===== src/rtl/core_acc_quant_pkg.sv =====
// Shared defaults, accumulator FSM states and saturation helper
// for the MAC accumulate/quantize block.
package core_acc_quant_pkg;

  localparam int DEF_ACC_BIT    = 32;
  localparam int DEF_ODATA_BIT  = 8;
  localparam int DEF_LEN_BIT    = 8;
  localparam int DEF_SHIFT_BIT  = 5;
  localparam int DEF_FIFO_DEPTH = 4;

  typedef enum logic {
    IDLE = 1'b0,
    ACC  = 1'b1
  } state_e;

  // Clamp a signed value to the range of an n-bit signed number.
  function automatic logic signed [63:0] sat_n(
    input logic signed [63:0] v,
    input int unsigned        n
  );
    logic signed [63:0] hi;
    logic signed [63:0] lo;
    hi = (64'sd1 <<< (n - 1)) - 64'sd1;
    lo = -hi - 64'sd1;
    if (v > hi) return hi;
    if (v < lo) return lo;
    return v;
  endfunction

endpackage


===== src/rtl/core_acc_quant_fifo.sv =====
// First-word-fall-through sync FIFO for quantized results.
// A push into a full FIFO without a pop is dropped and reported.
module acc_out_fifo #(
  parameter int WIDTH = 8,
  parameter int DEPTH = 4
) (
  input  logic             clk,
  input  logic             rst,
  input  logic             push_i,
  input  logic [WIDTH-1:0] data_i,
  input  logic             pop_i,
  output logic [WIDTH-1:0] data_o,
  output logic             full_o,
  output logic             empty_o,
  output logic             drop_o
);

  localparam int AW = $clog2(DEPTH);

  logic [WIDTH-1:0] mem_q [DEPTH];
  logic [AW-1:0]    wr_q;
  logic [AW-1:0]    rd_q;
  logic [AW:0]      cnt_q;
  logic             pop;
  logic             wr_en;

  assign empty_o = (cnt_q == '0);
  assign full_o  = (cnt_q == (AW+1)'(DEPTH));
  assign pop     = pop_i && !empty_o;
  assign wr_en   = push_i && (!full_o || pop);
  assign drop_o  = push_i && full_o && !pop;
  assign data_o  = empty_o ? '0 : mem_q[rd_q];

  // Storage array, written at the tail on every accepted push.
  always_ff @(posedge clk) begin
    if (wr_en) mem_q[wr_q] <= data_i;
  end

  // Pointer and occupancy bookkeeping; pointers wrap naturally.
  always_ff @(posedge clk) begin
    if (rst) begin
      wr_q  <= '0;
      rd_q  <= '0;
      cnt_q <= '0;
    end else begin
      if (wr_en) wr_q <= wr_q + 1'b1;
      if (pop)   rd_q <= rd_q + 1'b1;
      cnt_q <= cnt_q + (AW+1)'(wr_en) - (AW+1)'(pop);
    end
  end

endmodule


===== src/rtl/core_acc_quant.sv =====
// Accumulates signed MAC partial sums, then bias/round/shift/ReLU
// and saturates into a small output FIFO with valid/ready.
module core_acc_quant
  import core_acc_quant_pkg::*;
#(
  parameter int MAC_MULT_NUM = 64,
  parameter int IDATA_WIDTH  = 8,
  parameter int IDATA_BIT    = 2*IDATA_WIDTH+$clog2(MAC_MULT_NUM),
  parameter int ACC_BIT      = DEF_ACC_BIT,
  parameter int ODATA_BIT    = DEF_ODATA_BIT,
  parameter int LEN_BIT      = DEF_LEN_BIT,
  parameter int SHIFT_BIT    = DEF_SHIFT_BIT,
  parameter int FIFO_DEPTH   = DEF_FIFO_DEPTH
) (
  input  logic                        clk,
  input  logic                        rst,
  input  logic [LEN_BIT-1:0]          cfg_acc_num,
  input  logic [SHIFT_BIT-1:0]        cfg_shift,
  input  logic signed [ACC_BIT-1:0]   cfg_bias,
  input  logic                        cfg_relu,
  input  logic                        clear,
  input  logic signed [IDATA_BIT-1:0] idata,
  input  logic                        idata_valid,
  output logic signed [ODATA_BIT-1:0] odata,
  output logic                        odata_valid,
  input  logic                        odata_ready,
  output logic                        busy,
  output logic                        acc_sat_err,
  output logic                        ovf_err
);

  typedef logic signed [ACC_BIT+1:0] qw_t;

  state_e                     state_q, state_d;
  logic [LEN_BIT-1:0]         cnt_q, cnt_d;
  logic [LEN_BIT-1:0]         num_q;
  logic [SHIFT_BIT-1:0]       shift_q;
  logic signed [ACC_BIT-1:0]  bias_q;
  logic                       relu_q;
  logic signed [ACC_BIT-1:0]  acc_q, acc_d;
  logic                       qv_q;
  logic signed [ACC_BIT-1:0]  qacc_q;
  logic                       sat_q;
  logic                       ovf_q;

  logic                       first;
  logic                       last;
  logic [LEN_BIT-1:0]         num_eff;
  logic [LEN_BIT-1:0]         cnt_inc;
  logic signed [63:0]         wide;
  logic signed [63:0]         acc_sat;
  logic                       sat_hit;
  qw_t                        qv;
  logic [ODATA_BIT-1:0]       qout;
  logic                       push;
  logic                       full;
  logic                       empty;
  logic                       drop;
  logic [ODATA_BIT-1:0]       fifo_dout;

  // Next accumulator value, partial count and FSM state.
  always_comb begin
    first   = (state_q == IDLE) || clear;
    num_eff = first ? ((cfg_acc_num == '0) ? LEN_BIT'(1) : cfg_acc_num)
                    : num_q;
    cnt_inc = first ? LEN_BIT'(1) : cnt_q + 1'b1;
    last    = idata_valid && (cnt_inc == num_eff);
    wide    = first ? 64'(idata) : 64'(acc_q) + 64'(idata);
    acc_sat = sat_n(wide, ACC_BIT);
    sat_hit = idata_valid && (acc_sat != wide);
    acc_d   = ACC_BIT'(acc_sat);
    cnt_d   = cnt_q;
    state_d = state_q;
    if (idata_valid) begin
      cnt_d   = last ? '0 : cnt_inc;
      state_d = last ? IDLE : ACC;
    end else if (clear) begin
      cnt_d   = '0;
      state_d = IDLE;
    end
  end

  // Bias, round-half-up, arithmetic shift, ReLU and output clamp.
  always_comb begin
    qv = qw_t'(qacc_q) + qw_t'(bias_q);
    if (shift_q != '0) qv = qv + (qw_t'(1) <<< (shift_q - 1'b1));
    qv = qv >>> shift_q;
    if (relu_q && qv < 0) qv = '0;
    qout = ODATA_BIT'(sat_n(64'(qv), ODATA_BIT));
  end

  assign push = qv_q && !clear;

  // Accumulator FSM, config latch, quant stage and sticky flags.
  always_ff @(posedge clk) begin
    if (rst) begin
      state_q <= IDLE;
      cnt_q   <= '0;
      num_q   <= '0;
      shift_q <= '0;
      bias_q  <= '0;
      relu_q  <= 1'b0;
      acc_q   <= '0;
      qv_q    <= 1'b0;
      qacc_q  <= '0;
      sat_q   <= 1'b0;
      ovf_q   <= 1'b0;
    end else begin
      state_q <= state_d;
      cnt_q   <= cnt_d;
      qv_q    <= last;
      if (idata_valid) acc_q <= acc_d;
      if (idata_valid && first) begin
        num_q   <= num_eff;
        shift_q <= cfg_shift;
        bias_q  <= cfg_bias;
        relu_q  <= cfg_relu;
      end
      if (last)    qacc_q <= acc_d;
      if (sat_hit) sat_q  <= 1'b1;
      if (drop)    ovf_q  <= 1'b1;
    end
  end

  acc_out_fifo #(
    .WIDTH (ODATA_BIT),
    .DEPTH (FIFO_DEPTH)
  ) u_fifo (
    .clk     (clk),
    .rst     (rst),
    .push_i  (push),
    .data_i  (qout),
    .pop_i   (odata_ready),
    .data_o  (fifo_dout),
    .full_o  (full),
    .empty_o (empty),
    .drop_o  (drop)
  );

  assign odata       = fifo_dout;
  assign odata_valid = !empty;
  assign busy        = (state_q == ACC) || qv_q;
  assign acc_sat_err = sat_q;
  assign ovf_err     = ovf_q;

  logic unused_full;
  assign unused_full = full;

endmodule


===== config.mk =====
export PLATFORM = asap7
export DESIGN_NAME = core_acc_quant
export DESIGN_NICKNAME = d
export VERILOG_FILES = /design/src/rtl/core_acc_quant_pkg.sv /design/src/rtl/core_acc_quant_fifo.sv /design/src/rtl/core_acc_quant.sv
export SDC_FILE = /design/constraint.sdc
export NUM_CORES = 1
export LEC_CHECK = 0
export BUFFER_PORTS_ARGS = -buffer_cell BUFx2_ASAP7_75t_R
export CAP_MARGIN = 0
export CORE_MARGIN = 1.2
export CORE_UTILIZATION = 65
export CORNER = WC
export CTS_BUF_LIST = BUFx4_ASAP7_75t_R
export CTS_CLUSTER_DIAMETER = 25
export CTS_CLUSTER_SIZE = 28
export DETAILED_ROUTE_END_ITERATION = 7
export HOLD_SLACK_MARGIN = 15.0
export PLACE_DENSITY = 0.85
export SLEW_MARGIN = 10
export SYNTH_ARGS = -nofsm -noshare
export SYNTH_HDL_FRONTEND = slang
export SYNTH_HIERARCHICAL = 1
export SYNTH_MINIMUM_KEEP_SIZE = 0
export SYNTH_SLANG_ARGS = --single-unit
export TNS_END_PERCENT = 30

===== constraint.sdc =====
# times in ps, capacitances in fF
create_clock -name clk -period 3700 [get_ports clk]
set_input_delay 370 -clock clk [delete_from_list [all_inputs] [get_ports clk]]
set_output_delay 370 -clock clk [all_outputs]
set_load 3 [all_outputs]

Word level (Yosys, flattened, before mapping). Memory sizes are Yosys's and may differ from the RTL's. A register that Yosys moved wholly into a read port is not among the register bits. Cells that the tools add are included.

Shifts and indexed selects: 2. Equality and inequality tests: 3. Bitwise operators: 1. Reduce and logical (&&, ||, !) cells: 20. $lt $le $gt $ge: 5. Multiplexer cells: 31. $add $sub $neg: 9.

Operator list (count): two-way mux 64 bit (5); two-way mux 8 bit (11); two-way mux 34 bit (2); > comparator 64 x 32 -> 1 bit, second input constant (1); less-than comparator 64 x 32 -> 1 bit, second input constant (1); inequality test 64 bit (1); adder 33 x 34 -> 34 bit (1); > comparator 34 x 8 -> 1 bit, second input constant (1); less-than comparator 34 x 1 -> 1 bit, second input constant (1); less-than comparator 34 x 8 -> 1 bit, second input constant (1); <<< shifter 2 x 5 -> 34 bit, first input constant (1); >>> shifter 34 x 5 -> 34 bit (1); adder 32 x 22 -> 33 bit (1); adder 32 x 32 -> 33 bit (1); two-way mux 1 bit (11); logical AND 1 bit (9); adder 8 x 1 -> 8 bit, second input constant (1); equality test 8 bit (1); zero test 8 bit (1); nonzero test 5 bit (1); subtractor 5 x 1 -> 5 bit, second input constant (1); adder 2 x 1 -> 2 bit, second input constant (2); zero test 1 bit (4); two-way mux 2 bit (2); other kinds (7) (9).

Bits in writable memories: 32. Word-level logic and storage cells: 86. Input port bits: 73. Memories: 1. Register bits: 129.

Memory list: u_fifo.mem_q (depth 4, width 8, rd ports 1, clocked after Yosys merged registers in 1, write ports 1, line core_acc_quant_fifo.sv:20) `logic [WIDTH-1:0] mem_q [DEPTH];`.

Depth between registers and ports, before layout. Gate-level depths: netlist of the first run.

Word-level depth: 13. Depth in mapped cells: 28. Mapped depth without buffers: 26.

Cells and area by module. The synthesis of the first run kept the hierarchy.

Modules (own cells, without submodules): core_acc_quant (seq. area each 35.575 µm², area an instance 255.617 µm², instances 1, cells an instance 2203); acc_out_fifo (seq. area each 11.956 µm², area an instance 28.810 µm², instances 1, cells an instance 225).

Least setup slack after synthesis of the first run. Ideal clock, no wire load.

Path type: in2reg. From: in idata[0]. To: reg qacc_q[24]. Arrival time: 1568.4 ps. Path buffers: 1. Slack: 2104.0 ps. Setup time: 27.6 ps. Cell stages on the path: 26. Data required time: 3672.4 ps. Cell sequence: INVx1 OA21x2 OA31x2 AOI221x1 AO211x2 AO22x1 AND3x1 AO211x2 OA211x2 AO221x1 AOI211x1 MAJx2 MAJx2 OR5x1 OA21x2 OR4x1 AO21x1 OAI21x1 FAx1 NAND2x1 NOR2x1 AO21x1 AOI211x1 AO21x1 OA211x2 BUFx2.

Cells in the longest elaborated chain, start to end: 7.

Ends and longest elaborated chain: from (decl) (line core_acc_quant.sv:22) `input logic signed [IDATA_BIT-1:0] idata,`; adder 32 x 22 -> 33 bit (line core_acc_quant.sv:68) `wide = first ? 64'(idata) : 64'(acc_q) + 64'(idata);`; two-way mux 64 bit * (line core_acc_quant.sv:68); less-than comparator 64 x 32 -> 1 bit (line core_acc_quant_pkg.sv:26) `if (v < lo) return lo;`; two-way mux 1 bit (2 in a row) (line core_acc_quant_pkg.sv:26); two-way mux 64 bit (line core_acc_quant_pkg.sv:27) `return v;`; two-way mux 64 bit * (line core_acc_quant_pkg.sv:26); to (signal assigned) (line core_acc_quant.sv:105) `qacc_q <= '0;`; to (signal assigned) (line core_acc_quant.sv:119) `if (last) qacc_q <= acc_d;`; to (decl) (line core_acc_quant.sv:42) `logic signed [ACC_BIT-1:0] qacc_q;`.

Every way passes the cells marked *; elsewhere a longest branch is shown, timed or not. The select of a mux whose other input is x is not followed. A chain may end at the register's enable or synchronous reset.

Worst setup path after layout of the first run.
From: in idata[0]. To: reg qacc_q[23].

The elaborated chain is that of the path after synthesis.

==> results.md, run 1 <==
Run status:
- The run finished with clean final reports.

Die:
- The core region is 427.7 sq um.
- In this run the core area contains 76 standard-cell rows.
- The initial core utilization is 66.48%.
- The area enclosed by the die boundary is 543.6 sq um.
- The die is 23.32 um tall.
- During I/O placement, the number of pins put on the boundary was 85.
- The overall die width is 23.32 um.

Timing:
- The maximum clock skew at final layout is 13.34 ps.
- Hold is met by 95.83 ps.
- Measured against its own limit, the worst slew margin works out to 17.98%.
- The hold violation total from the final report came to 0.
- Setup repair after global routing left no endpoint under its margin.
- Based on the critical path, the design can be clocked at up to 615.8 MHz.
- The final-report setup violation count is 0.
- Subtracting the final worst setup slack from the clock period gives 1624 ps.
- For the pin with the worst max-slew slack, the measured transition is 262.5 ps.
- The number of pins exceeding their max-slew limit in the final report came to 0.
- The share of the clock period used by the worst path is 43.89%.
- The accumulated negative setup slack is 0 ps.

Critical path:
- The critical path required time is 3803 ps.
- The most prevalent standard cell on the critical path is AO21x1_ASAP7_75t_R.
- The path depth of the worst reg2reg path is 25.
- The delay contributed by the slowest stage of the critical path is 162 ps.
- The worst setup path is captured at a flip-flop.
- The terminus of the critical flop-to-flop path is u_fifo/mem_q[1][4]$_DFFE_PP_.
- The internal reg-to-reg setup slack is 2134 ps.
- The critical path class is in -> reg.
- The data arrival time of the critical path is 1727 ps.
- The launching point of the worst reg2reg path is qacc_q[16]$_SDFFE_PP0P_.
- Along the worst path, the maximum fanout reaches 8.
- The type of origin of the critical path is an input port.
- The most critical setup path has its startpoint at idata[0].
- The slowest stage of the critical path is the FAx1_ASAP7_75t_R cell.

Synthesis:
- The synthesized netlist occupies a cell area of 284.3 sq um.
- The net count of the mapped netlist is 2506.
- The mean cell area of the mapped netlist is 0.1172 sq um.
- The total number of yosys warnings is 33.
- The cell count after synthesis came out at 2427.

Cells and area:
- At the end of the flow, the number of nets in the layout was 2388.
- The number of fill cells is 2206.
- 0 antenna diodes ended up in the layout.
- The share of cells above drive strength 1 is 40.83%.
- The growth of design area from synthesis to finish is -1.133%.

Clock network:
- The clock transition at the registers of the reported paths is 45 ps.
- The buffer type at the clock tree root is BUFx4_ASAP7_75t_R.
- The level count of the clock H-tree is 4.
- The number of gates resized after CTS was 0.
- The number of hold buffers added after CTS is 0.
- For the worst-skew pair, the clock arrives at the later sink with an insertion delay of 128 ps.
- The clock passes through at most 2 buffers.
- The total number of clock tree sinks is 163.
- The total setup buffers inserted after CTS is 0.
- The number of clock buffers added by TritonCTS is 17.
- TritonCTS built the clock tree.

GRT:
- The via count of the first global-routing pass is 19750.
- The overall global routing resource usage is 13.46%.
- The total global routing overflow is 0.
- The first global-routing pass estimated 9686 um of wire.
- Entering global routing, the biggest net connects 58 pins.

Placement:
- The count of buffers inserted at the top-level ports is 84.
- The HPWL after detailed placement is 4776 um.
- The placer congestion estimate is 0.6125.

Hold path:
- The path class of the tightest hold or removal check is reg -> reg.
- The startpoint identified for the worst hold timing path is u_fifo/rd_q[1]$_SDFFE_PP0P_.
- The cell depth of the worst hold path is 2.

Drt:
- The DRC marker count from the first detailed-route iteration is 557.
- The routed layout has 21940 vias.
- After detailed routing, the total wire length is 6155 um.
- The detail-routed via count per cell is 8.868.
- The wire length on M2 is 2120 um.
- The wire length per cell is 2.488 um.
- The iteration count of the initial detailed-routing pass is 4.
- Summed over all nets, wire length on M3 after detailed routing comes to 3207 um.
- Routed signal wires occupy layers up through M5.
- The M4 layer wire length in the routed design is 688 um.
- The total DRC errors in the routed layout is 0.
- Once detail routing completed, the nets flagged for antenna violations numbered 0.

Power and ir drop:
- In this run the static leakage power is 3331 nW.
- VDD sags by at most 0.4357 mV.
- The cell area power density is 508.8 nW/um^2.

Flow run:
- Max-cap violations in this run came to 0.
[registers in the layout, indices dropped and copies added (netlist names), named ones only]
signal        flops
qacc_q           32
u_fifo/mem_q     32
acc_q            32
u_fifo/wr_q       2
qv_q              1
u_fifo/rd_q       2
bias_q           32
acc_sat_err       1
ovf_err           1
num_q             8
relu_q            1
cnt_q             8
state_q           1
shift_q           5
u_fifo/cnt_q      3
[placed cells by master (no fill, tap or decap), types with 7 or more instances in the layout]
cell type,count
XOR2x2_ASAP7_75t_R,46
INVx2_ASAP7_75t_R,9
AO21x2_ASAP7_75t_R,10
OA31x2_ASAP7_75t_R,12
NAND2x1_ASAP7_75t_R,249
BUFx4_ASAP7_75t_R,17
AOI21x1_ASAP7_75t_R,55
AO21x1_ASAP7_75t_R,166
INVx1_ASAP7_75t_R,131
OR3x1_ASAP7_75t_R,109
XNOR2x2_ASAP7_75t_R,102
DFFHQNx1_ASAP7_75t_R,157
OAI21x1_ASAP7_75t_R,63
NAND3x1_ASAP7_75t_R,13
OR2x4_ASAP7_75t_R,8
AO31x2_ASAP7_75t_R,17
AND4x1_ASAP7_75t_R,42
BUFx2_ASAP7_75t_R,102
AND5x1_ASAP7_75t_R,7
OR4x1_ASAP7_75t_R,50
XNOR2x1_ASAP7_75t_R,7
AOI221x1_ASAP7_75t_R,7
NOR3x1_ASAP7_75t_R,15
AND3x1_ASAP7_75t_R,113
AO32x1_ASAP7_75t_R,20
AO211x2_ASAP7_75t_R,29
AO22x1_ASAP7_75t_R,12
OA21x2_ASAP7_75t_R,138
OA211x2_ASAP7_75t_R,171
AOI211x1_ASAP7_75t_R,23
AO221x1_ASAP7_75t_R,25
MAJx2_ASAP7_75t_R,41
AND2x2_ASAP7_75t_R,116
NOR2x1_ASAP7_75t_R,84
OR2x2_ASAP7_75t_R,63
OR5x1_ASAP7_75t_R,9
OA22x2_ASAP7_75t_R,19
[power breakdown]
group	total (W)	internal, W	switching (W)
Combinational	0.0000688	0.0000328	0.0000332
Clock	0.0000254	0.00000854	0.0000168
Sequential	0.0000488	0.0000439	0.00000446
Total	0.000143	0.0000852	0.0000545
[worst max-delay path: cells and delay by family]
family | cells | cell delay (ps)
AOI/OAI and AO/OA | 15 | 661
adders and majority gates | 3 | 260
buffers and inverters | 2 | 62
and+or+nand+nor | 6 | 369
[per-layer routing]
| layer | vias up | GRT usage, % |
|---|---|---|
| M7 | - | 0 |
| M6 | 0 | 0 |
| M5 | 0 | 2.534 |
| M4 | 116 | 3.184 |
| M3 | 1469 | 29.33 |
| M2 | 11940 | 29.81 |
| M1 | 8419 | - |
[through the flow]
stage / area (sq um) / std cells / worst slack [ps] / utilization [%] / total power (W)
after floorplan: 284.3 / 2427 / 2104 / - / 0.0001118
after global placement: 276.2 / 2440 / 1990 / 64.59 / 0.0001176
after detailed placement: 276.2 / 2440 / 1967 / 64.59 / 0.0001185
after CTS: 281.0 / 2472 / 2066 / 65.69 / 0.0001426
after global routing: 281.1 / 2474 / 2054 / 65.72 / 0.0001474
final: 281.1 / 2474 / 2076 / 65.72 / 0.0001430
[worst max-delay path by stage]
stage | slack (ps) | end | cells after the start
6_report | 2076 | qacc_q[23]$_SDFFE_PP0P_ | 26
5_1_grt | 2054 | qacc_q[23]$_SDFFE_PP0P_ | 26
4_1_cts | 2066 | u_fifo/mem_q[1][2]$_DFFE_PP_ | 25
3_5_place_dp | 1967 | qacc_q[23]$_SDFFE_PP0P_ | 26
3_3_place_gp | 1990 | qacc_q[23]$_SDFFE_PP0P_ | 26
2_1_floorplan | 2104 | qacc_q[24]$_SDFFE_PP0P_ | 26
[layout make-up]
class	instances	area, sq um	area share [%]
multi-input cells	1884	210.5	74.88
flip-flops and latches	163	47.62	16.94
repair buffers	104	7.611	2.707
inverters	139	6.240	2.220
well taps	152	4.432	1.577
clock inverters	15	2.974	1.058
clock buffers	17	1.735	0.6172
Note: power is estimated with default switching activity, not from simulation.
==> run 2: changes to the inputs <==
Settings changed: CORE_UTILIZATION 65 to 64, PLACE_DENSITY 0.85 to 0.84.
Clock period 3700 ps to 1575 ps, I/O delays scaled along.
==> run 2 against run 1 <==
  * Final area is 0.21% higher
  * Non-clock buffer count rose by 11
  * Worst setup slack got worse by 2000 ps
  * Critical path depth is 1 lower
  * Wire length decreased by 1.3%
  * Total power rose by 130%
  * Cell count grew 0.53%
  * Sequential share of layout area barely moved
  * Sequential power up 130%
  * Register-to-register slack got worse by 2000 ps
  * Clock skew shrank 2.0 ps
  * Critical path type is now reg -> reg
  * Clock power is 140% higher
==> results.md, run 2 (synthesis gave the netlist of run 1 again) <==
Timing:
- The hold violation total from the final report is 0 (unchanged).
- The final hold slack is 70.60 ps (was 95.83 ps).
- The number of pins exceeding their max-slew limit in the final report is 0 (unchanged).
- The worst slew margin relative to its limit was 22.04% (was 17.98%).
- The worst-margin pin slew came to 249.5 ps (was 262.5 ps).
- The worst path in the final design needs a cycle of 1485 ps, including I/O delays and setup.
- Unrepaired setup endpoints after global routing: false (unchanged).
- The final-report setup violation count is 0 (unchanged).
- The maximum clock skew at final layout came to 11.32 ps (was 13.34 ps).
- The worst path uses 94.30% of the clock period.
- The accumulated negative setup slack is 0 ps (unchanged).
- Derived from the worst setup path, the maximum achievable clock frequency is 673.3 MHz.

Clock network:
- The clock transition at the registers of the reported paths is 45 ps (about the same).
- The number of hold buffers added after CTS was 0 (unchanged).
- The buffer type at the clock tree root is BUFx4_ASAP7_75t_R (unchanged).
- The clock insertion delay at the later pin of the skew report is 129 ps (was 128 ps).
- The maximum buffer depth of the clock tree is 2 (unchanged).
- The TritonCTS clock tree is built (unchanged).
- The number of buffers created by CTS is 17 (unchanged).
- The total number of clock tree sinks came to 163 (unchanged).
- The total setup buffers inserted after CTS came to 0 (unchanged).
- The post-CTS resize count is 0 (unchanged).
- The level count of the clock H-tree came to 4 (unchanged).

Cells and area:
- The antenna diode count is 0 (unchanged).
- The growth of design area from synthesis to finish is -0.9228% (was -1.133%).
- The final instance area is 281.7 sq um (was 281.1 sq um).
- The number of nets in the layout was 2399 (was 2388).
- Commonest cells after routing, fill and taps aside: NAND2x1_ASAP7_75t_R (249), OA211x2_ASAP7_75t_R (171), AO21x1_ASAP7_75t_R (166) (unchanged).
- The share of cells above drive strength 1 is 41.11% (was 40.83%).
- The leading cell type in the layout, fill and taps excluded is NAND2x1_ASAP7_75t_R (unchanged).
- The post-layout instance count excluding filler cells came to 2487 (was 2474).

Drt:
- The M4 layer wire length in the routed design is 573 um (was 688 um).
- The post-route antenna net violation count was 0 (unchanged).
- The sum of routed wire length over all layers came to 6073 um (was 6155 um).
- The M3 layer wire length in the routed design is 3193 um (was 3207 um).
- The wire length on M2 is 2123 um (was 2120 um).
- The iteration count of the initial detailed-routing pass is 4 (unchanged).
- The DRC marker count from the first detailed-route iteration is 592 (was 557).
- The total DRC errors in the routed layout was 0 (unchanged).
- The count of vias placed by the detailed router was 21940 (about the same).
- The wire length per cell is 2.442 um (was 2.488 um).
- The detail-routed via count per cell is 8.823 (was 8.868).

Critical path:
- The type of origin of the critical path is a flip-flop (was input port).
- The launching point of the worst reg2reg path was qacc_q[11]$_SDFFE_PP0P_ (was qacc_q[16]$_SDFFE_PP0P_).
- The critical path required time is 1680 ps (was 3803 ps).
- The top fanout value on the critical path is 9 (was 8).
- The slowest stage cell on the critical path was DFFHQNx1_ASAP7_75t_R (was FAx1_ASAP7_75t_R).
- The critical path class is reg -> reg (was in -> reg).
- The data arrival time of the critical path is 1591 ps (was 1727 ps).
- The delay contributed by the slowest stage of the critical path is 119 ps (was 162 ps).
- The launching instance or port of the critical path is qacc_q[11]$_SDFFE_PP0P_ (was idata[0]).
- The path depth of the worst reg2reg path is 25 (unchanged).
- The terminus of the critical flop-to-flop path is u_fifo/mem_q[1][4]$_DFFE_PP_ (unchanged).
- The kind of end point of the critical path is a flip-flop (unchanged).
- The internal reg-to-reg setup slack is 90 ps (was 2134 ps).

Power and ir drop:
- The leakage power of the design was 3352 nW (was 3331 nW).
- The worst vdd rail ir drop is 0.9185 mV (was 0.4357 mV).
- The cell area power density was 1182 nW/um^2 (was 508.8 nW/um^2).

Hold path:
- The worst min-delay path category is in -> reg (was reg -> reg).
- The destination of the worst hold path is shift_q[4]$_SDFFE_PP0P_.
- The cell depth of the worst hold path is 2 (unchanged).
- The hold path startpoint is cfg_shift[4] (was u_fifo/rd_q[1]$_SDFFE_PP0P_).

GRT:
- The total global routing overflow is 0 (unchanged).
- The maximum number of pins on one net before global-route repair is 83 (was 58).
- The wire length of the first global-routing pass was 9619 um (was 9686 um).
- The via count of the first global-routing pass is 19640 (was 19750).
- The overall global routing resource usage is 12.91% (was 13.46%).

Run status:
- Result of the run: completed (unchanged).

Placement:
- The count of buffers inserted at the top-level ports came to 84 (unchanged).
- The HPWL after detailed placement came to 4735 um (was 4776 um).
- The placer congestion estimate was 0.6035 (was 0.6125).
- The number of placed instances, taps included is 2453 (was 2440).
- The post-placement cell area came to 277.3 sq um (was 276.2 sq um).

Die:
- The core area came to 436.7 sq um (was 427.7 sq um).
- The count of pins on the block boundary was 85 (unchanged).
- The height of the chip was 23.48 um (was 23.32 um).
- The overall die width came to 23.48 um (was 23.32 um).
- The number of standard-cell rows in the floorplan is 77 (was 76).
- The initial core utilization was 65.11% (was 66.48%).
- The area enclosed by the die boundary is 551.2 sq um (was 543.6 sq um).

Flow run:
- The number of max-cap violations is 0 (unchanged).
==> run 2: cell types whose count changed in the layout (fill, tap and decap cells not counted), sizes merged <==
cell     change
BUF         +12
CKINVDC      -2
INV          +1
==> run 2: per-layer routing <==
| metal | vias up | GRT usage, % | share of wire, % |
|---|---|---|---|
| M4 | 162 | 2.420 | 9.4 |
| M6 | 0 | 0 | 0 |
| M7 | - | 0 | 0 |
| M2 | 11930 | 28.85 | 35 |
| M5 | 0 | 3.057 | 3.0 |
| M3 | 1407 | 27.97 | 53 |
| M1 | 8441 | - | - |
==> run 2: area by class of cell <==
class | instances | area (sq um)
clock buffers | 18 | 1.837
clock inverters | 14 | 2.479
fillers | 2243 | 155.0
inverters | 139 | 6.240
multi-input cells | 1884 | 210.5
flip-flops and latches | 163 | 47.62
well taps | 154 | 4.491
repair buffers | 115 | 8.544
==> run 2: power breakdown <==
group	leakage [nW]	switching [W]	total, W	internal, W
Combinational	2840	0.0000783	0.000159	0.0000774
Sequential	458	0.0000100	0.000114	0.000103
Clock	55.4	0.0000398	0.0000608	0.0000210
==> run 2: stage by stage <==
step	total power (W)	setup slack, ps	utilization [%]
after floorplan	0.0002579	178.8	-
after global placement	0.0002724	57.57	63.49
after detailed placement	0.0002744	26.92	63.49
after CTS	0.0003320	18.74	64.47
after global routing	0.0003434	52.01	64.51
final	0.0003331	89.72	64.51
==> run 2: how the worst max path moves through the flow <==
stage               slack (ps)                            to  cells after the start
finish                      90  u_fifo/mem_q[1][4]$_DFFE_PP_                     25
global route                52  u_fifo/mem_q[1][4]$_DFFE_PP_                     25
CTS                         19  u_fifo/mem_q[1][4]$_DFFE_PP_                     25
detailed placement          27  u_fifo/mem_q[1][4]$_DFFE_PP_                     25
global placement            58  u_fifo/mem_q[1][3]$_DFFE_PP_                     25
floorplan                  179  u_fifo/mem_q[1][0]$_DFFE_PP_                     27
==> run 2: critical path: cells and delay by family (launching register included) <==
family / cells / cell delay, ps
compound gates: 10 / 542
xor+xnor: 1 / 65
fa+ha+maj: 3 / 174
buf+inv: 3 / 104
flops: 1 / 119
simple gates: 8 / 453
==> run 3: changes to the inputs <==
Settings changed: ABC_AREA set to 1, CORE_UTILIZATION 64 to 65, PLACE_DENSITY 0.84 to 0.85.
Clock period 1575 ps to 1890 ps, I/O delays scaled along.
==> run 3 against run 2 <==
  * Sequential cell count is the same
  * Register-to-register slack gained 420 ps
  * Critical path depth is the same
  * Sequential power down 17%
  * Worst hold slack gained 7.2 ps
  * Final area increased by 10%
  * Via count is 7.2% higher
  * Worst setup slack improved by 420 ps
  * Non-clock buffer count shrank 10
  * Die area increased by 4.9%
==> results.md, run 3 <==
Power and ir drop:
- The cell area power density is 918.8 nW/um^2 (was 1182 nW/um^2).
- The overall power after layout is 0.0002852 W (was 0.0003331 W).
- The worst vdd rail ir drop is 0.9922 mV (was 0.9185 mV).
- The leakage power of the design is 3557 nW (was 3352 nW).

Clock network:
- The number of hold buffers added after CTS is 0 (unchanged).
- The number of buffers created by CTS came to 17 (unchanged).
- The TritonCTS clock tree was built (unchanged).
- The clock insertion delay at the later pin of the skew report is 131 ps (was 129 ps).
- The clock transition at the registers of the reported paths came to 48 ps (was 45 ps).
- The total number of clock tree sinks came to 163 (unchanged).
- The post-CTS resize count was 0 (unchanged).
- The buffer type at the clock tree root is BUFx4_ASAP7_75t_R (unchanged).
- The total setup buffers inserted after CTS is 0 (unchanged).
- The maximum buffer depth of the clock tree is 2 (unchanged).
- The level count of the clock H-tree is 4 (unchanged).

Critical path:
- The critical path required time came to 1994 ps (was 1680 ps).
- The endpoint of the most critical setup path was u_fifo/mem_q[3][0]$_DFFE_PP_ (was u_fifo/mem_q[1][4]$_DFFE_PP_).
- The internal reg-to-reg setup slack is 511 ps (was 90 ps).
- The number of gates on the worst path with buffers counted is 25 (unchanged).
- The top fanout value on the critical path came to 31 (was 9).
- The launching point of the worst reg2reg path is shift_q[1]$_SDFFE_PP0P_ (was qacc_q[11]$_SDFFE_PP0P_).
- The path depth of the worst reg2reg path is 25 (unchanged).
- The delay contributed by the slowest stage of the critical path is 183 ps (was 119 ps).
- The critical path class is reg -> reg (unchanged).
- The buffering stage count on the worst path with inverters included is 6 (was 3).
- The launching instance or port of the critical path is shift_q[1]$_SDFFE_PP0P_ (was qacc_q[11]$_SDFFE_PP0P_).
- The critical path's top delay family was simple AND/OR/NAND/NOR gates (was compound AO/OA/AOI/OAI gates).
- The kind of end point of the critical path is a flip-flop (unchanged).
- The data arrival time of the critical path came to 1483 ps (was 1591 ps).
- The most numerous cell type found on the critical path is OAI21x1_ASAP7_75t_R.
- The type of origin of the critical path is a flip-flop (unchanged).
- The slowest stage cell on the critical path is DFFHQNx3_ASAP7_75t_R (was DFFHQNx1_ASAP7_75t_R).
- The terminus of the critical flop-to-flop path was u_fifo/mem_q[3][0]$_DFFE_PP_ (was u_fifo/mem_q[1][4]$_DFFE_PP_).

GRT:
- The wire length of the first global-routing pass came to 10840 um (was 9619 um).
- The total global routing overflow is 0 (unchanged).
- The maximum number of pins on one net before global-route repair is 53 (was 83).
- The via count of the first global-routing pass is 21970 (was 19640).
- The overall global routing resource usage is 14.12% (was 12.91%).

Timing:
- The hold violation total from the final report is 0 (unchanged).
- The final-report setup violation count is 0 (unchanged).
- The accumulated negative setup slack was 0 ps (unchanged).
- Unrepaired setup endpoints after global routing: false (unchanged).
- The number of pins exceeding their max-slew limit in the final report is 0 (unchanged).
- The worst slew margin relative to its limit was 11.99% (was 22.04%).
- The share of the clock period used by the worst path is 72.96% (was 94.30%).
- The minimum clock period after layout was 1379 ps (was 1485 ps).
- The maximum clock skew at final layout is 13.05 ps (was 11.32 ps).
- The worst-margin pin slew is 281.6 ps (was 249.5 ps).
- The fmax is 725.2 MHz (was 673.3 MHz).

Die:
- The height of the chip is 24.05 um (was 23.48 um).
- The overall die width is 24.05 um (was 23.48 um).
- The initial core utilization is 66.10% (was 65.11%).
- The core area came to 460.7 sq um (was 436.7 sq um).
- The count of pins on the block boundary is 85 (unchanged).
- The area enclosed by the die boundary is 578.2 sq um (was 551.2 sq um).
- The number of standard-cell rows in the floorplan is 79 (was 77).

Drt:
- The sum of routed wire length over all layers is 6786 um (was 6073 um).
- The detail-routed via count per cell was 8.010 (was 8.823).
- The iteration count of the initial detailed-routing pass is 4 (unchanged).
- The count of vias placed by the detailed router is 23530 (was 21940).
- The DRC marker count from the first detailed-route iteration is 381 (was 592).
- The total DRC errors in the routed layout is 0 (unchanged).
- The post-route antenna net violation count is 0 (unchanged).
- The wire length per cell is 2.310 um (was 2.442 um).

Flow run:
- The number of max-cap violations is 0 (unchanged).

Placement:
- The count of buffers inserted at the top-level ports was 84 (unchanged).
- The placer congestion estimate is 0.6595 (was 0.6035).
- The number of placed instances, taps included is 2906 (was 2453).
- The HPWL after detailed placement is 5648 um (was 4735 um).

Synthesis:
- The mean cell area of the mapped netlist is 0.1091 sq um (was 0.1172 sq um).
- The synthesized netlist devotes 39.85% of its cell area to compound gates.
- The number of instances in the synthesized netlist came to 2792 (was 2427).
- Ranked by total cell area, the synthesized netlist is headed by DFFHQNx1_ASAP7_75t_R (16%), AOI21x1_ASAP7_75t_R (15%), OAI21x1_ASAP7_75t_R (12%).
- The number of distinct library cells after synthesis is 46.
- Sequential cells were found to cover 15.61% of the synthesized design area.
- The area share of fa/ha/maj cells after synthesis is 0.7899%.
- By area, the combinational part of the netlist is dominated by compound AO/OA/AOI/OAI gates.
- The synthesized netlist devotes 28.09% of its cell area to simple gates.
- The net count of the mapped netlist is 2871 (was 2506).
- Among all flip-flop cells after synthesis, the most frequent one is DFFHQNx1_ASAP7_75t_R.
- The share of synthesized flip-flops with an asynchronous set or reset is 0%.
- The synthesized design spends more area on one cell type than any other, namely DFFHQNx1_ASAP7_75t_R.
- The post-synthesis instance area came to 304.6 sq um (was 284.3 sq um).
- Synthesis inferred 163 register bits.
- Among all cell types in the netlist, the one instantiated most often is AOI21x1_ASAP7_75t_R.
- By count the netlist is led by AOI21x1_ASAP7_75t_R (402), INVx1_ASAP7_75t_R (361), OAI21x1_ASAP7_75t_R (317).
- The xor/xnor cell area share of the yosys netlist is 6.166%.
- The share of the synthesized area in the top cell type is 15.61%.
- The total number of yosys warnings is 33 (unchanged).

Hold path:
- The worst min-delay path category is reg -> reg (was in -> reg).

Cells and area:
- The number of nets in the layout is 2846 (was 2399).
- Commonest cells after routing, fill and taps aside: AOI21x1_ASAP7_75t_R (402), INVx1_ASAP7_75t_R (351), OAI21x1_ASAP7_75t_R (317) (was NAND2x1_ASAP7_75t_R (249), OA211x2_ASAP7_75t_R (171), AO21x1_ASAP7_75t_R (166)).
- The number of fill cells is 2363 (was 2243).
- The share of cells above drive strength 1 is 21.37% (was 41.11%).
- The antenna diode count came to 0 (unchanged).
- The growth of design area from synthesis to finish came to 1.915% (was -0.9228%).
- The leading cell type in the layout, fill and taps excluded is AOI21x1_ASAP7_75t_R (was NAND2x1_ASAP7_75t_R).
- The post-layout instance count excluding filler cells came to 2938 (was 2487).

Run status:
- Result of the run: completed (unchanged).
==> run 3: changes by cell type in the layout (fill, tap and decap cells not counted), moves of 47 or more <==
cell | before | now
NOR2x1_ASAP7_75t_R | 84 | 259
OR3x1_ASAP7_75t_R | 109 | 18
AND3x1_ASAP7_75t_R | 113 | 36
NAND2x1_ASAP7_75t_R | 249 | 299
OAI21x1_ASAP7_75t_R | 63 | 317
INVx1_ASAP7_75t_R | 131 | 351
OA211x2_ASAP7_75t_R | 171 | 32
OR4x1_ASAP7_75t_R | 50 | 2
OR2x2_ASAP7_75t_R | 63 | 9
NAND3x1_ASAP7_75t_R | 13 | 60
AOI21x1_ASAP7_75t_R | 55 | 402
==> run 3: worst register-to-register path, stage by stage (launching register included) <==
cell and delay [ps]:
DFFHQNx3_ASAP7_75t_R 183, INVx3_ASAP7_75t_R 147, AND5x1_ASAP7_75t_R 106, INVx1_ASAP7_75t_R 27
AOI21x1_ASAP7_75t_R 41, NOR2x1_ASAP7_75t_R 65, INVx1_ASAP7_75t_R 56, NOR2x1_ASAP7_75t_R 32
NAND2x1_ASAP7_75t_R 32, NOR2x1_ASAP7_75t_R 27, OAI21x1_ASAP7_75t_R 22, AOI21x1_ASAP7_75t_R 37
OAI21x1_ASAP7_75t_R 70, AND3x1_ASAP7_75t_R 105, INVx2_ASAP7_75t_R 66, NAND2x1_ASAP7_75t_R 51
INVx2_ASAP7_75t_R 23, OAI21x1_ASAP7_75t_R 21, NOR2x1_ASAP7_75t_R 29, NAND2x1_ASAP7_75t_R 23
NOR2x1_ASAP7_75t_R 23, NAND2x1_ASAP7_75t_R 23, OAI21x1_ASAP7_75t_R 57, OAI21x1_ASAP7_75t_R 43
INVx1_ASAP7_75t_R 26, OAI21x1_ASAP7_75t_R 21
==> run 3: worst min-delay path by stage <==
stage	cells after the start	startpoint	end	slack [ps]
6_report	1	num_q[6]$_SDFFE_PP0P_	num_q[6]$_SDFFE_PP0P_	78
5_1_grt	2	cfg_shift[0]	shift_q[0]$_SDFFE_PP0P_	72
4_1_cts	1	num_q[6]$_SDFFE_PP0P_	num_q[6]$_SDFFE_PP0P_	78
3_5_place_dp	1	num_q[6]$_SDFFE_PP0P_	num_q[6]$_SDFFE_PP0P_	79
3_3_place_gp	1	num_q[4]$_SDFFE_PP0P_	num_q[4]$_SDFFE_PP0P_	77
2_1_floorplan	1	num_q[1]$_SDFFE_PP0P_	num_q[1]$_SDFFE_PP0P_	75
==> run 3: metrics by stage <==
step | hold WS (ps) | area (sq um) | utilization, % | setup WS (ps)
after floorplan | 75.36 | 304.6 | - | 727.8
after global placement | 77.26 | 305.2 | 66.24 | 581.6
after detailed placement | 78.56 | 305.2 | 66.24 | 545.1
after CTS | 78.22 | 310.4 | 67.37 | 536.8
after global routing | 72.20 | 310.4 | 67.37 | 468.7
final | 77.78 | 310.4 | 67.37 | 511.0
==> run 3: final cells by class <==
type	instances	area [sq um]	share of cell area, %
repair buffers	105	7.786	2.508
multi-input cells	2102	228.1	73.49
clock inverters	15	3.485	1.123
well taps	158	4.607	1.484
inverters	378	17.04	5.491
clock buffers	17	1.735	0.5590
flip-flops and latches	163	47.63	15.35
==> run 3: where the power goes <==
group | internal (W) | switching [W]
Combinational | 0.0000542 | 0.0000783
Sequential | 0.0000858 | 0.00000824
Clock | 0.0000184 | 0.0000367
==> run 3: kinds of logic after synthesis <==
family | after synthesis
adder cells (fa/ha/maj) | 15
XOR/XNOR | 117
buffers and inverters | 527
AND/OR/NAND/NOR | 874
flip-flops | 163
AO/OA/AOI/OAI | 1096
==> run 3: layer usage <==
layer  vias to the layer above  global-route usage (%)  wire [um]
M1                        9187                       -          -
M2                       12820                   30.31       2291
M3                        1384                   31.54       3642
M4                         133                   2.818        655
M5                           2                   3.249        196
M6                           2                       0          0
M7                           -                       0          0
